[config.mk]
export PLATFORM = ihp-sg13g2
export DESIGN_NAME = dot_product_tm_flat
export DESIGN_NICKNAME = d
export VERILOG_FILES = /design/src/rtl/dot_product_tm_pkg.sv /design/src/rtl/dot_product_tm_if.sv /design/src/rtl/dot_product_tm_lane_mult.sv /design/src/rtl/dot_product_tm.sv /design/src/flat_wrapper.sv
export SDC_FILE = /design/constraint.sdc
export NUM_CORES = 1
export LEC_CHECK = 0
export ABC_CLOCK_PERIOD_IN_PS = 4300
export BUFFER_PORTS_ARGS = -buffer_cell sg13g2_buf_4
export CORE_ASPECT_RATIO = 0.9
export CORE_MARGIN = 25
export CORE_UTILIZATION = 50
export DETAILED_ROUTE_END_ITERATION = 7
export GPL_TIMING_DRIVEN = 0
export PLACE_DENSITY = 0.74
export SLEW_MARGIN = 25
export SYNTH_ARGS = -nofsm -noshare
export SYNTH_HDL_FRONTEND = slang
export SYNTH_HIERARCHICAL = 1
export SYNTH_SLANG_ARGS = --single-unit
[constraint.sdc]
create_clock -name clk -period 4.3 [get_ports clk]
set_clock_uncertainty 0.2 [all_clocks]
set_input_delay 0.86 -clock clk [delete_from_list [all_inputs] [get_ports clk]]
set_output_delay 0.86 -clock clk [all_outputs]
set_load 0.02 [all_outputs]
[src/rtl/dot_product_tm_pkg.sv]
// Shared constants and width helpers for the time-multiplexed dot-product engine.
package dot_product_pkg;

    localparam logic [1:0] S_IDLE = 2'd0;
    localparam logic [1:0] S_RUN  = 2'd1;
    localparam logic [1:0] S_DONE = 2'd2;

    function automatic int clog2(input int v);
        int r;
        r = 0;
        while ((1 << r) < v) r++;
        return r;
    endfunction

    // Sum of NDATA full-width products never needs more than clog2(NDATA) guard bits.
    function automatic int acc_width(input int nbits, input int ndata);
        return 2 * nbits + clog2(ndata);
    endfunction

endpackage

[src/rtl/dot_product_tm_if.sv]
// Operand / result handshake bundle between a producer and the dot-product engine.
interface dot_product_tm_if
    import dot_product_pkg::*;
#(
    parameter int NBITS = 4,
    parameter int NDATA = 8
);
    localparam int ACCW = acc_width(NBITS, NDATA);

    logic                     in_valid;
    logic                     in_ready;
    logic                     is_signed;
    logic [NDATA*NBITS-1:0]   a;
    logic [NDATA*NBITS-1:0]   b;
    logic                     out_valid;
    logic                     out_ready;
    logic [NDATA*2*NBITS-1:0] prod_out;
    logic [ACCW-1:0]          dot_out;

    modport master (
        output in_valid, is_signed, a, b, out_ready,
        input  in_ready, out_valid, prod_out, dot_out
    );

    modport slave (
        input  in_valid, is_signed, a, b, out_ready,
        output in_ready, out_valid, prod_out, dot_out
    );

endinterface

[src/rtl/dot_product_tm_lane_mult.sv]
// L parallel NBITS x NBITS multipliers with a shared signed/unsigned mode and their widened sum.
module lane_mult
    import dot_product_pkg::*;
#(
    parameter int NBITS = 4,
    parameter int L     = 4,
    parameter int ACCW  = 11
) (
    input  logic                   is_signed,
    input  logic [L*NBITS-1:0]     a,
    input  logic [L*NBITS-1:0]     b,
    output logic [L*2*NBITS-1:0]   prod,
    output logic [ACCW-1:0]        sum
);

    logic [L-1:0][2*NBITS-1:0] p;

    for (genvar i = 0; i < L; i++) begin : g_lane
        logic signed [NBITS:0] ae, be;
        // One extra bit carries the sign in signed mode and a zero in unsigned mode.
        assign ae   = {is_signed & a[i*NBITS+NBITS-1], a[i*NBITS +: NBITS]};
        assign be   = {is_signed & b[i*NBITS+NBITS-1], b[i*NBITS +: NBITS]};
        assign p[i] = (2*NBITS)'(ae) * (2*NBITS)'(be);
    end

    assign prod = p;

    always_comb begin
        sum = '0;
        for (int i = 0; i < L; i++)
            sum = sum + {{(ACCW-2*NBITS){is_signed & p[i][2*NBITS-1]}}, p[i]};
    end

endmodule

[src/rtl/dot_product_tm.sv]
// Time-multiplexed scalar-product engine: NDATA/NMUL lanes per pass over NMUL passes,
// returning the product vector and the accumulated sum behind a valid/ready handshake.
module dot_product_tm
    import dot_product_pkg::*;
#(
    parameter int NBITS = 4,
    parameter int NDATA = 8,
    parameter int NMUL  = 2
) (
    input  logic             clk,
    input  logic             reset,
    dot_product_tm_if.slave  bus
);

    localparam int L    = NDATA / NMUL;
    localparam int ACCW = acc_width(NBITS, NDATA);
    localparam int OW   = NDATA * NBITS;
    localparam int PW   = NDATA * 2 * NBITS;
    localparam int CW   = (NMUL > 1) ? clog2(NMUL) : 1;

    if (NDATA % NMUL != 0) begin : g_bad_nmul
        $error("NDATA must be a multiple of NMUL");
    end

    logic [1:0]       state_q;
    logic             in_ready_q;
    logic [CW-1:0]    cnt_q;
    logic             sgn_q;
    logic [OW-1:0]    a_q, b_q;
    logic [PW-1:0]    prod_q;
    logic [ACCW-1:0]  acc_q;

    logic [L*2*NBITS-1:0] lane_prod;
    logic [ACCW-1:0]      lane_sum;

    lane_mult #(.NBITS(NBITS), .L(L), .ACCW(ACCW)) u_lane_mult (
        .is_signed (sgn_q),
        .a         (a_q[L*NBITS-1:0]),
        .b         (b_q[L*NBITS-1:0]),
        .prod      (lane_prod),
        .sum       (lane_sum)
    );

    always_ff @(posedge clk or posedge reset) begin
        if (reset) begin
            state_q    <= S_IDLE;
            in_ready_q <= 1'b0;
            cnt_q      <= '0;
            sgn_q      <= 1'b0;
            a_q        <= '0;
            b_q        <= '0;
            prod_q     <= '0;
            acc_q      <= '0;
        end else begin
            case (state_q)
                S_IDLE: begin
                    in_ready_q <= 1'b1;
                    if (bus.in_valid && in_ready_q) begin
                        a_q        <= bus.a;
                        b_q        <= bus.b;
                        sgn_q      <= bus.is_signed;
                        acc_q      <= '0;
                        cnt_q      <= '0;
                        in_ready_q <= 1'b0;
                        state_q    <= S_RUN;
                    end
                end
                S_RUN: begin
                    // New lane products enter at the top so element i ends in slot i.
                    prod_q <= (prod_q >> (L*2*NBITS)) | (PW'(lane_prod) << ((NDATA-L)*2*NBITS));
                    acc_q  <= acc_q + lane_sum;
                    a_q    <= a_q >> (L*NBITS);
                    b_q    <= b_q >> (L*NBITS);
                    cnt_q  <= cnt_q + 1'b1;
                    if (cnt_q == CW'(NMUL-1)) state_q <= S_DONE;
                end
                S_DONE: begin
                    if (bus.out_ready) begin
                        state_q    <= S_IDLE;
                        in_ready_q <= 1'b1;
                    end
                end
                default: state_q <= S_IDLE;
            endcase
        end
    end

    assign bus.in_ready  = in_ready_q;
    assign bus.out_valid = (state_q == S_DONE);
    assign bus.prod_out  = prod_q;
    assign bus.dot_out   = acc_q;

endmodule
[src/flat_wrapper.sv]
// flat-port wrapper written by rule: the top's interface ports become plain ports
module dot_product_tm_flat import dot_product_pkg::*;
#(
    parameter int NBITS = 4,
    parameter int NDATA = 8,
    parameter int NMUL  = 2
)
  (clk, reset, bus_in_valid, bus_is_signed, bus_a, bus_b, bus_out_ready, bus_in_ready, bus_out_valid, bus_prod_out, bus_dot_out);
  dot_product_tm_if #(.NBITS(NBITS), .NDATA(NDATA)) bus_i ();
  input  logic clk;
  input  logic reset;
  input wire logic [$bits(bus_i.in_valid)-1:0] bus_in_valid;
  input wire logic [$bits(bus_i.is_signed)-1:0] bus_is_signed;
  input wire logic [$bits(bus_i.a)-1:0] bus_a;
  input wire logic [$bits(bus_i.b)-1:0] bus_b;
  input wire logic [$bits(bus_i.out_ready)-1:0] bus_out_ready;
  output wire logic [$bits(bus_i.in_ready)-1:0] bus_in_ready;
  output wire logic [$bits(bus_i.out_valid)-1:0] bus_out_valid;
  output wire logic [$bits(bus_i.prod_out)-1:0] bus_prod_out;
  output wire logic [$bits(bus_i.dot_out)-1:0] bus_dot_out;
  assign bus_i.in_valid = bus_in_valid;
  assign bus_i.is_signed = bus_is_signed;
  assign bus_i.a = bus_a;
  assign bus_i.b = bus_b;
  assign bus_i.out_ready = bus_out_ready;
  assign bus_in_ready = bus_i.in_ready;
  assign bus_out_valid = bus_i.out_valid;
  assign bus_prod_out = bus_i.prod_out;
  assign bus_dot_out = bus_i.dot_out;
  dot_product_tm #(.NBITS(NBITS), .NDATA(NDATA), .NMUL(NMUL)) u_core (.clk(clk), .reset(reset), .bus(bus_i));
endmodule
[ihp-sg13g2_excerpts/config.mk]
# Some lines of ihp-sg13g2/config.mk
# The design's config.mk overrides what is set with ?=.
export DONT_USE_CELLS += \
sg13g2_lgcp_1 \
sg13g2_sighold \
sg13g2_slgcp_1 \
sg13g2_dfrbp_2
export CORE_MARGIN ?= 17.5
export PLACE_DENSITY ?= 0.65
export MIN_ROUTING_LAYER    ?= Metal2
export MAX_ROUTING_LAYER    ?= Metal5
[ihp-sg13g2_excerpts/tech.lef]
# Some lines of ihp-sg13g2/lef/sg13g2_tech.lef
LAYER Metal2
  TYPE ROUTING ;
  DIRECTION VERTICAL ;
  PITCH 0.48 ;
  WIDTH 0.20 ;
END Metal2
LAYER Metal3
  TYPE ROUTING ;
  DIRECTION HORIZONTAL ;
  PITCH 0.42 ;
  WIDTH 0.20 ;
END Metal3
LAYER Metal4
  TYPE ROUTING ;
  DIRECTION VERTICAL ;
  PITCH 0.48 ;
  WIDTH 0.20 ;
END Metal4
LAYER Metal5
  TYPE ROUTING ;
  DIRECTION HORIZONTAL ;
  PITCH 0.42 ;
  WIDTH 0.20 ;
END Metal5
# Some lines of ihp-sg13g2/lef/sg13g2_stdcell.lef
SITE CoreSite
  CLASS CORE ;
  SIZE 0.48 BY 3.78 ;
END CoreSite
[ihp-sg13g2_excerpts/setRC.tcl]
# Some lines of ihp-sg13g2/setRC.tcl
# kohm/um and pF/um, for estimates until the routed wires are extracted.
set_layer_rc -layer Metal2 -resistance 2.53519E-03 -capacitance 1.69121E-04
set_layer_rc -layer Metal3 -resistance 1.54329E-03 -capacitance 1.82832E-04
set_layer_rc -layer Metal4 -resistance 6.31424E-04 -capacitance 1.66454E-04
set_layer_rc -layer Metal5 -resistance 6.84051E-04 -capacitance 8.57431E-05
set_wire_rc -signal -resistance 2.07259E-03 -capacitance 1.73072E-04
set_wire_rc -clock -resistance 2.48603E-03 -capacitance 1.44812E-04
[ihp-sg13g2_excerpts/cells.lib]
/* An excerpt, not the whole library; the values are those that the flow read. Cells: for some kinds
   of gate, the type with the most total area after synthesis. It also covers part of the worst
   setup path after layout. Some of that path's arcs have their delay table, in full. Of an arc's
   conditions, only those that set its delay on the path are kept. Other cells, attributes and
   tables are omitted. */
/* ihp-sg13g2/lib/sg13g2_stdcell_typ_1p20V_25C.lib */
library (sg13g2_stdcell_typ_1p20V_25C) {
  delay_model : table_lookup;
  capacitive_load_unit (1,pf);
  leakage_power_unit : "1pW";
  time_unit : "1ns";
  voltage_unit : "1V";
  input_threshold_pct_fall : 50;
  input_threshold_pct_rise : 50;
  nom_temperature : 25;
  nom_voltage : 1.2;
  output_threshold_pct_fall : 50;
  output_threshold_pct_rise : 50;
  slew_lower_threshold_pct_fall : 20;
  slew_lower_threshold_pct_rise : 20;
  slew_upper_threshold_pct_fall : 80;
  slew_upper_threshold_pct_rise : 80;
  operating_conditions (sg13g2_stdcell_typ_1p20V_25C) {
    process : 1;
    temperature : 25;
    voltage : 1.2;
  }
  lu_table_template (TIMING_DELAY_7x7ds1) {
    variable_1 : input_net_transition;
    variable_2 : total_output_net_capacitance;
  }
  cell (sg13g2_a221oi_1) {
    area : 14.5152;
    pin (Y) {
      direction : "output";
      function : "!((A1*A2)+(B1*B2)+C1)";
      timing () {
        related_pin : "A1";
        timing_sense : negative_unate;
        timing_type : combinational;
        when : "(A2 * !B1 * !B2 * !C1)";
        cell_fall (TIMING_DELAY_7x7ds1) {
          index_1 ("0.0186, 0.0966, 0.174, 0.3294, 0.6408, 1.263, 2.5074");
          index_2 ("0.001, 0.0234, 0.039, 0.0648, 0.108, 0.18, 0.3");
          values ( \
            "0.0513112, 0.151401, 0.216943, 0.323935, 0.502083, 0.797444, 1.28912", \
            "0.0874307, 0.193523, 0.25923, 0.36619, 0.54412, 0.839857, 1.33134", \
            "0.111719, 0.232021, 0.300224, 0.408135, 0.586031, 0.881494, 1.37388", \
            "0.147314, 0.294523, 0.372509, 0.488092, 0.669152, 0.964636, 1.45568", \
            "0.197578, 0.389442, 0.485829, 0.623048, 0.824796, 1.13196, 1.62447", \
            "0.264848, 0.524419, 0.650969, 0.827479, 1.07415, 1.42764, 1.95458", \
            "0.351872, 0.70733, 0.880998, 1.11602, 1.44133, 1.88687, 2.51316" \
          );
        }
      }
    }
    pin (A1) {
      direction : "input";
      capacitance : 0.00296655;
    }
    pin (A2) {
      direction : "input";
      capacitance : 0.00300247;
    }
    pin (B1) {
      direction : "input";
      capacitance : 0.00292453;
    }
    pin (B2) {
      direction : "input";
      capacitance : 0.00302059;
    }
    pin (C1) {
      direction : "input";
      capacitance : 0.0028559;
    }
  }
  cell (sg13g2_buf_16) {
    area : 45.36;
    pin (X) {
      direction : "output";
      function : "A";
      timing () {
        related_pin : "A";
        timing_sense : positive_unate;
        timing_type : combinational;
        cell_rise (TIMING_DELAY_7x7ds1) {
          index_1 ("0.0186, 0.0966, 0.174, 0.3294, 0.6408, 1.263, 2.5074");
          index_2 ("0.001, 0.3744, 0.624, 1.0368, 1.728, 2.88, 4.8");
          values ( \
            "0.0559696, 0.129942, 0.174003, 0.246122, 0.366899, 0.567565, 0.901839", \
            "0.09361, 0.168776, 0.212744, 0.284899, 0.405533, 0.606663, 0.940961", \
            "0.118026, 0.195208, 0.238981, 0.311206, 0.431669, 0.632459, 0.966917", \
            "0.153532, 0.234971, 0.278392, 0.350112, 0.470125, 0.670778, 1.00496", \
            "0.20233, 0.294003, 0.336776, 0.408536, 0.527923, 0.72739, 1.06152", \
            "0.267844, 0.375442, 0.419163, 0.490642, 0.60992, 0.808407, 1.14129", \
            "0.357741, 0.487835, 0.534002, 0.609052, 0.728364, 0.926306, 1.25873" \
          );
        }
      }
    }
    pin (A) {
      direction : "input";
      capacitance : 0.0170499;
    }
  }
  cell (sg13g2_dfrbpq_1) {
    area : 48.9888;
    cell_leakage_power : 510.516;
    pin (Q) {
      direction : "output";
      function : "IQ";
    }
    pin (CLK) {
      direction : "input";
      capacitance : 0.00276968;
    }
    pin (D) {
      direction : "input";
      capacitance : 0.00141962;
    }
    pin (RESET_B) {
      direction : "input";
      capacitance : 0.00508666;
    }
    ff (IQ,IQN) {
      clear : "RESET_B'";
      clocked_on : "CLK";
      next_state : "D";
    }
  }
  cell (sg13g2_mux2_1) {
    area : 18.144;
    cell_leakage_power : 246.339;
    pin (X) {
      direction : "output";
      function : "(!S*A0)+(S*A1)";
    }
    pin (A0) {
      direction : "input";
      capacitance : 0.00278055;
    }
    pin (A1) {
      direction : "input";
      capacitance : 0.00288461;
    }
    pin (S) {
      direction : "input";
      capacitance : 0.00505031;
    }
  }
  cell (sg13g2_nand4_1) {
    area : 10.8864;
    pin (Y) {
      direction : "output";
      function : "!(A*B*C*D)";
      timing () {
        related_pin : "D";
        timing_sense : negative_unate;
        timing_type : combinational;
        cell_fall (TIMING_DELAY_7x7ds1) {
          index_1 ("0.0186, 0.0966, 0.174, 0.3294, 0.6408, 1.263, 2.5074");
          index_2 ("0.001, 0.0234, 0.039, 0.0648, 0.108, 0.18, 0.3");
          values ( \
            "0.0829563, 0.26089, 0.383439, 0.585524, 0.924268, 1.4886, 2.429", \
            "0.108794, 0.289985, 0.412895, 0.615797, 0.954387, 1.51909, 2.45905", \
            "0.1265, 0.313436, 0.436884, 0.639755, 0.978807, 1.54337, 2.48389", \
            "0.15249, 0.354015, 0.480567, 0.684932, 1.02435, 1.58912, 2.53059", \
            "0.187634, 0.422377, 0.557601, 0.77073, 1.11463, 1.68012, 2.62139", \
            "0.228723, 0.531543, 0.685669, 0.918641, 1.28188, 1.86062, 2.80524", \
            "0.284925, 0.693449, 0.885356, 1.15815, 1.56272, 2.18255, 3.1595" \
          );
        }
      }
    }
    pin (A) {
      direction : "input";
      capacitance : 0.00287103;
    }
    pin (B) {
      direction : "input";
      capacitance : 0.00301034;
    }
    pin (C) {
      direction : "input";
      capacitance : 0.00302907;
    }
    pin (D) {
      direction : "input";
      capacitance : 0.00299934;
    }
  }
  cell (sg13g2_o21ai_1) {
    area : 9.072;
    cell_leakage_power : 126.64;
    pin (Y) {
      direction : "output";
      function : "!((A1+A2)*B1)";
    }
    pin (A1) {
      direction : "input";
      capacitance : 0.00337155;
    }
    pin (A2) {
      direction : "input";
      capacitance : 0.0033406;
    }
    pin (B1) {
      direction : "input";
      capacitance : 0.00320963;
    }
  }
}
======== Cells and area after synthesis, for the excerpt's cell types ========
cells by type
  library cell      count  area (um^2)
  dfrbpq_1          144    7054.4
  mux2_1            77     1397.1
  o21ai_1           141    1279.2
  a221oi_1          28     406.4
  nand4_1           15     163.3
  buf_16            3      136.1
  other types (33)  1035   9976.7
  total             1443   20413.2

======== Cell delays on the worst setup path of the routed design ========
Loads are pin plus wire capacitance. Wire resistance can move a delay away from a plain table lookup.
launch
  path kind ............................... register to register
  launch clock arrival .................... 0.3707 ns
arcs
  library cell   pins      edge in and out  wire delay to the input (ns)  slew at the input (ns)  output load (pF)  arc delay (ns)
  dfrbpq_2       CLK -> Q  rise -> rise     0.0000                        0.0245                  0.0250            0.2078
  buf_16         A -> X    rise -> rise     0.0004                        0.0624                  0.0244            0.0817
  buf_16         A -> X    rise -> rise     0.0005                        0.0220                  0.0697            0.0709
  xor2_1         B -> X    rise -> rise     0.0005                        0.0302                  0.0123            0.1443
  a21oi_1        A1 -> Y   rise -> fall     0.0001                        0.1249                  0.0159            0.1515
  a21oi_1        B1 -> Y   fall -> rise     0.0002                        0.1213                  0.0084            0.1254
  a221oi_1       A1 -> Y   rise -> fall     0.0001                        0.1058                  0.0035            0.1022
  buf_2          A -> X    fall -> fall     0.0000                        0.0811                  0.0219            0.1183
  o21ai_1        A2 -> Y   fall -> rise     0.0006                        0.0466                  0.0137            0.1599
  a21oi_2        A2 -> Y   rise -> fall     0.0002                        0.1661                  0.0154            0.1224
  a221oi_1       B2 -> Y   fall -> rise     0.0002                        0.0946                  0.0106            0.2217
  buf_1          A -> X    rise -> rise     0.0001                        0.1949                  0.0038            0.1161
  (+6 left out)  --        --               --                            --                      --                --
  a21oi_2        A2 -> Y   fall -> rise     0.0002                        0.1612                  0.0133            0.1323
  xor2_1         B -> X    rise -> rise     0.0002                        0.0958                  0.0122            0.1711
  xor2_1         B -> X    rise -> rise     0.0002                        0.1296                  0.0063            0.1459
  buf_4          A -> X    rise -> rise     0.0001                        0.0845                  0.0341            0.1327
  nor2_2         A -> Y    rise -> fall     0.0018                        0.0510                  0.0201            0.0627
  nor4_1         B -> Y    fall -> rise     0.0003                        0.0616                  0.0047            0.1694
  o21ai_1        A1 -> Y   rise -> fall     0.0000                        0.1484                  0.0168            0.1635
  nand3_1        A -> Y    fall -> rise     0.0002                        0.1467                  0.0050            0.0741
  nand4_1        D -> Y    rise -> fall     0.0000                        0.0574                  0.0128            0.1904
  buf_1          A -> X    fall -> fall     0.0002                        0.1716                  0.0080            0.1230
  nor3_2         C -> Y    fall -> rise     0.0001                        0.0383                  0.0042            0.0668
  or4_1          D -> X    rise -> rise     0.0000                        0.0666                  0.0017            0.0823
at the end point
  arrival ................................. 4.3230 ns
  required time ........................... 4.3568 ns
  setup slack ............................. 0.0338 ns

==> flow_summary.json <==
{
  "hpwl_mm": 40.0,
  "min_period_ps": 4270,
  "final.fill_count": 2023,
  "die_w_um": 263,
  "grt_antenna_before_repair": 0,
  "yosysTopAreaCellShare_pct": 34.6,
  "viasPerCell": 6.38,
  "ios": 146,
  "synth.largest_area_cell": "dfrbpq_1",
  "syn_inst": 1443,
  "drt_wl_total_mm": 52.2,
  "fanout_violations": 1,
  "violations": "max-fanout violations",
  "tap-cell-count": 0,
  "holdCritPathClass": "flop to flop",
  "drv_cap": 0,
  "cts-root-buf": "buf_8",
  "min_delay_path_depth": 2,
  "grt_max_degree": 17,
  "multiInputGateArea_um2": 11900,
  "layoutNonFillerInstCount": 1887,
  "area_growth_syn_to_layout_pct": 29.3,
  "rr_worst_depth": 29,
  "drt_iter0_markers": 759,
  "cp_max_fo": 8,
  "synth_cell_types": 39,
  "final_nets": 1942,
  "cts_sinks": 144,
  "min_period_over_period_pct": 99.2,
  "drive_above_1_share_pct": 18.9,
  "yosys-top-cells-area": "dfrbpq_1 35%, mux2_1 6.8%, o21ai_1 6.3%, xnor2_1 5.9%, nand2_1 5.7%",
  "finalSetupViolCount": 0,
  "start_util_pct": 50.9,
  "status": "finished with violations",
  "final-seq-area_um2": 7070,
  "cts_buffer_depth": 3,
  "coreArea_um2": 40100,
  "dr.pass1.iters": 5,
  "ctsHtreeMaxLevel": 5,
  "most-common-layout-cells": "255 x buf_1, 170 x buf_4, 156 x nand2_1, 141 x o21ai_1, 136 x dfrbpq_1",
  "crit_slowest_cell": "a221oi_1",
  "clkLatencyLatePin_ps": 380,
  "die-area_um2": 63600,
  "drc_errors": 0,
  "first_global_vias": 11501,
  "grt_pass1_wl_mm": 78.2,
  "timing.critical_path.from": "u_core/sgn_q",
  "reg2reg_to": "u_core/bus.dot_out[10]",
  "ff2ff_setup_slack_ps": 30,
  "fmax_ghz": 0.234,
  "critPathCaptureType": "flop",
  "cp.required_ps": 4360,
  "dr_total_vias": 12035,
  "cpPeakStageDelay_ps": 220,
  "overflow": 0,
  "synth_area_um2": 20400,
  "routedWlPerCell_um": 27.7,
  "numCtsBuffers": 49,
  "hold_viol": 0,
  "cp-start-kind": "flop",
  "syn-num-nets": 1512,
  "worstReg2RegStart": "u_core/sgn_q",
  "grt_usage_pct": 10.4,
  "yosys_warnings": 5,
  "worstSetupPathType": "flop to flop",
  "final.setup.tns_ps": 0,
  "cts_tree": "built",
  "fin_util_pct": 65.8,
  "dp_cells": 1692,
  "syn_avg_cell_area_um2": 14.1,
  "clkTransAtPathRegs_ps": 30,
  "ys_ff_latch": 144,
  "cp.arrival_ps": 4320,
  "port_buffers": 145,
  "rows": 50,
  "max_slew_margin_pct": 82.5,
  "final_common_cell": "buf_1",
  "drv_slew": 0,
  "ys_seq_area_share_pct": 34.6,
  "diodes": 0,
  "die_h_um": 242,
  "cp-endpoint": "u_core/bus.dot_out[10]",
  "antenna_left": 0,
  "rsz0062_at_grt": "true",
  "worstMarginPinSlew_ps": 438,
  "routabilityCongestion": 0.546
}
[flip-flops by register name, summed over array words and instances, names as in the netlist]
register and flops:
u_core/bus.in_ready 1, u_core/state_q 2, u_core/bus.dot_out 11, u_core/sgn_q 1, u_core/b_q 32, u_core/a_q 32
u_core/cnt_q 1, u_core/bus.prod_out 64
[cell families (layout without fill, tap and decap cells)]
logic type,after synthesis,count (layout),synth area share [%]
AOI/OAI and AO/OA,375,375,18.6
xor gates and xnor gates,128,128,9.10
muxes,77,77,6.84
and+or+nand+nor,523,523,22.9
buffers and inverters,196,640,7.97
DFF,144,144,34.6
[cell type report]
cell class	instances	area share, %
repair buffers	385	15.9
flip-flops and latches	144	26.8
plain buffers	111	4.50
clock buffers	49	5.70
inverters	79	1.72
multi-input cells	1103	45.1
clock inverters	16	0.330
[per-stage QoR]
| step | setup WS [ps] | hold WS, ps | cell area, µm² |
|---|---|---|---|
| finish | 33.8 | 83.2 | 26400 |
| CTS | 0.528 | 82.5 | 25500 |
| global route | -169 | 96.4 | 26400 |
| global placement | -444 | 70.9 | 22500 |
| detailed placement | -962 | 75.8 | 23300 |
| floorplan | 494 | 60.5 | 20400 |
[cells in the mapped netlist]
master,instances
a21o_1,27
a21o_2,1
a21oi_1,107
a21oi_2,6
a221oi_1,28
a22oi_1,65
and2_1,67
and3_1,14
and4_1,8
buf_1,67
buf_16,3
buf_2,29
buf_4,13
buf_8,5
dfrbpq_1,144
inv_1,76
inv_2,3
mux2_1,77
nand2_1,159
nand2_2,3
nand2b_1,35
nand2b_2,1
nand3_1,39
nand3b_1,16
nand4_1,15
nor2_1,61
nor2_2,2
nor2b_1,27
nor2b_2,4
nor3_1,25
nor4_1,4
nor4_2,3
o21ai_1,141
or2_1,23
or2_2,2
or3_1,8
or4_1,7
xnor2_1,83
xor2_1,45
[repair_timing]
action | 4_1_cts | 5_1_grt
setup buffers | 68 | 68
setup endpoints to repair | 5 | 5
gates resized for setup | 30 | 81
pin swaps | 34 | 69
hold buffers | 0 | 0
[routing by layer]
layer	GRT usage [%]	wire length (µm)
Metal4	0.437	3220
Metal3	17.9	24700
Metal2	24.0	24200
Metal5	0	134
[critical path, delay by kind of cell (launching register included)]
family | cells | cell delay [ps]
xor gates and xnor gates | 3 | 460
buffers and inverters | 7 | 740
and+or+nand+nor | 10 | 1290
AOI/OAI and AO/OA | 9 | 1230
DFF | 1 | 210
[worst min-delay path by stage]
stage	startpoint	endpoint	slack [ps]
CTS	u_core/b_q[11]	u_core/b_q[11]	80
global placement	u_core/b_q[2]	u_core/b_q[2]	70
global route	u_core/b_q[11]	u_core/b_q[11]	100
floorplan	u_core/a_q[10]	u_core/a_q[10]	60
finish	u_core/a_q[0]	u_core/a_q[0]	80
detailed placement	u_core/b_q[11]	u_core/b_q[11]	80
Power is left out: the tool's default activity adds up to more than one toggle a clock period on the data nets, which glitch-free logic cannot reach.
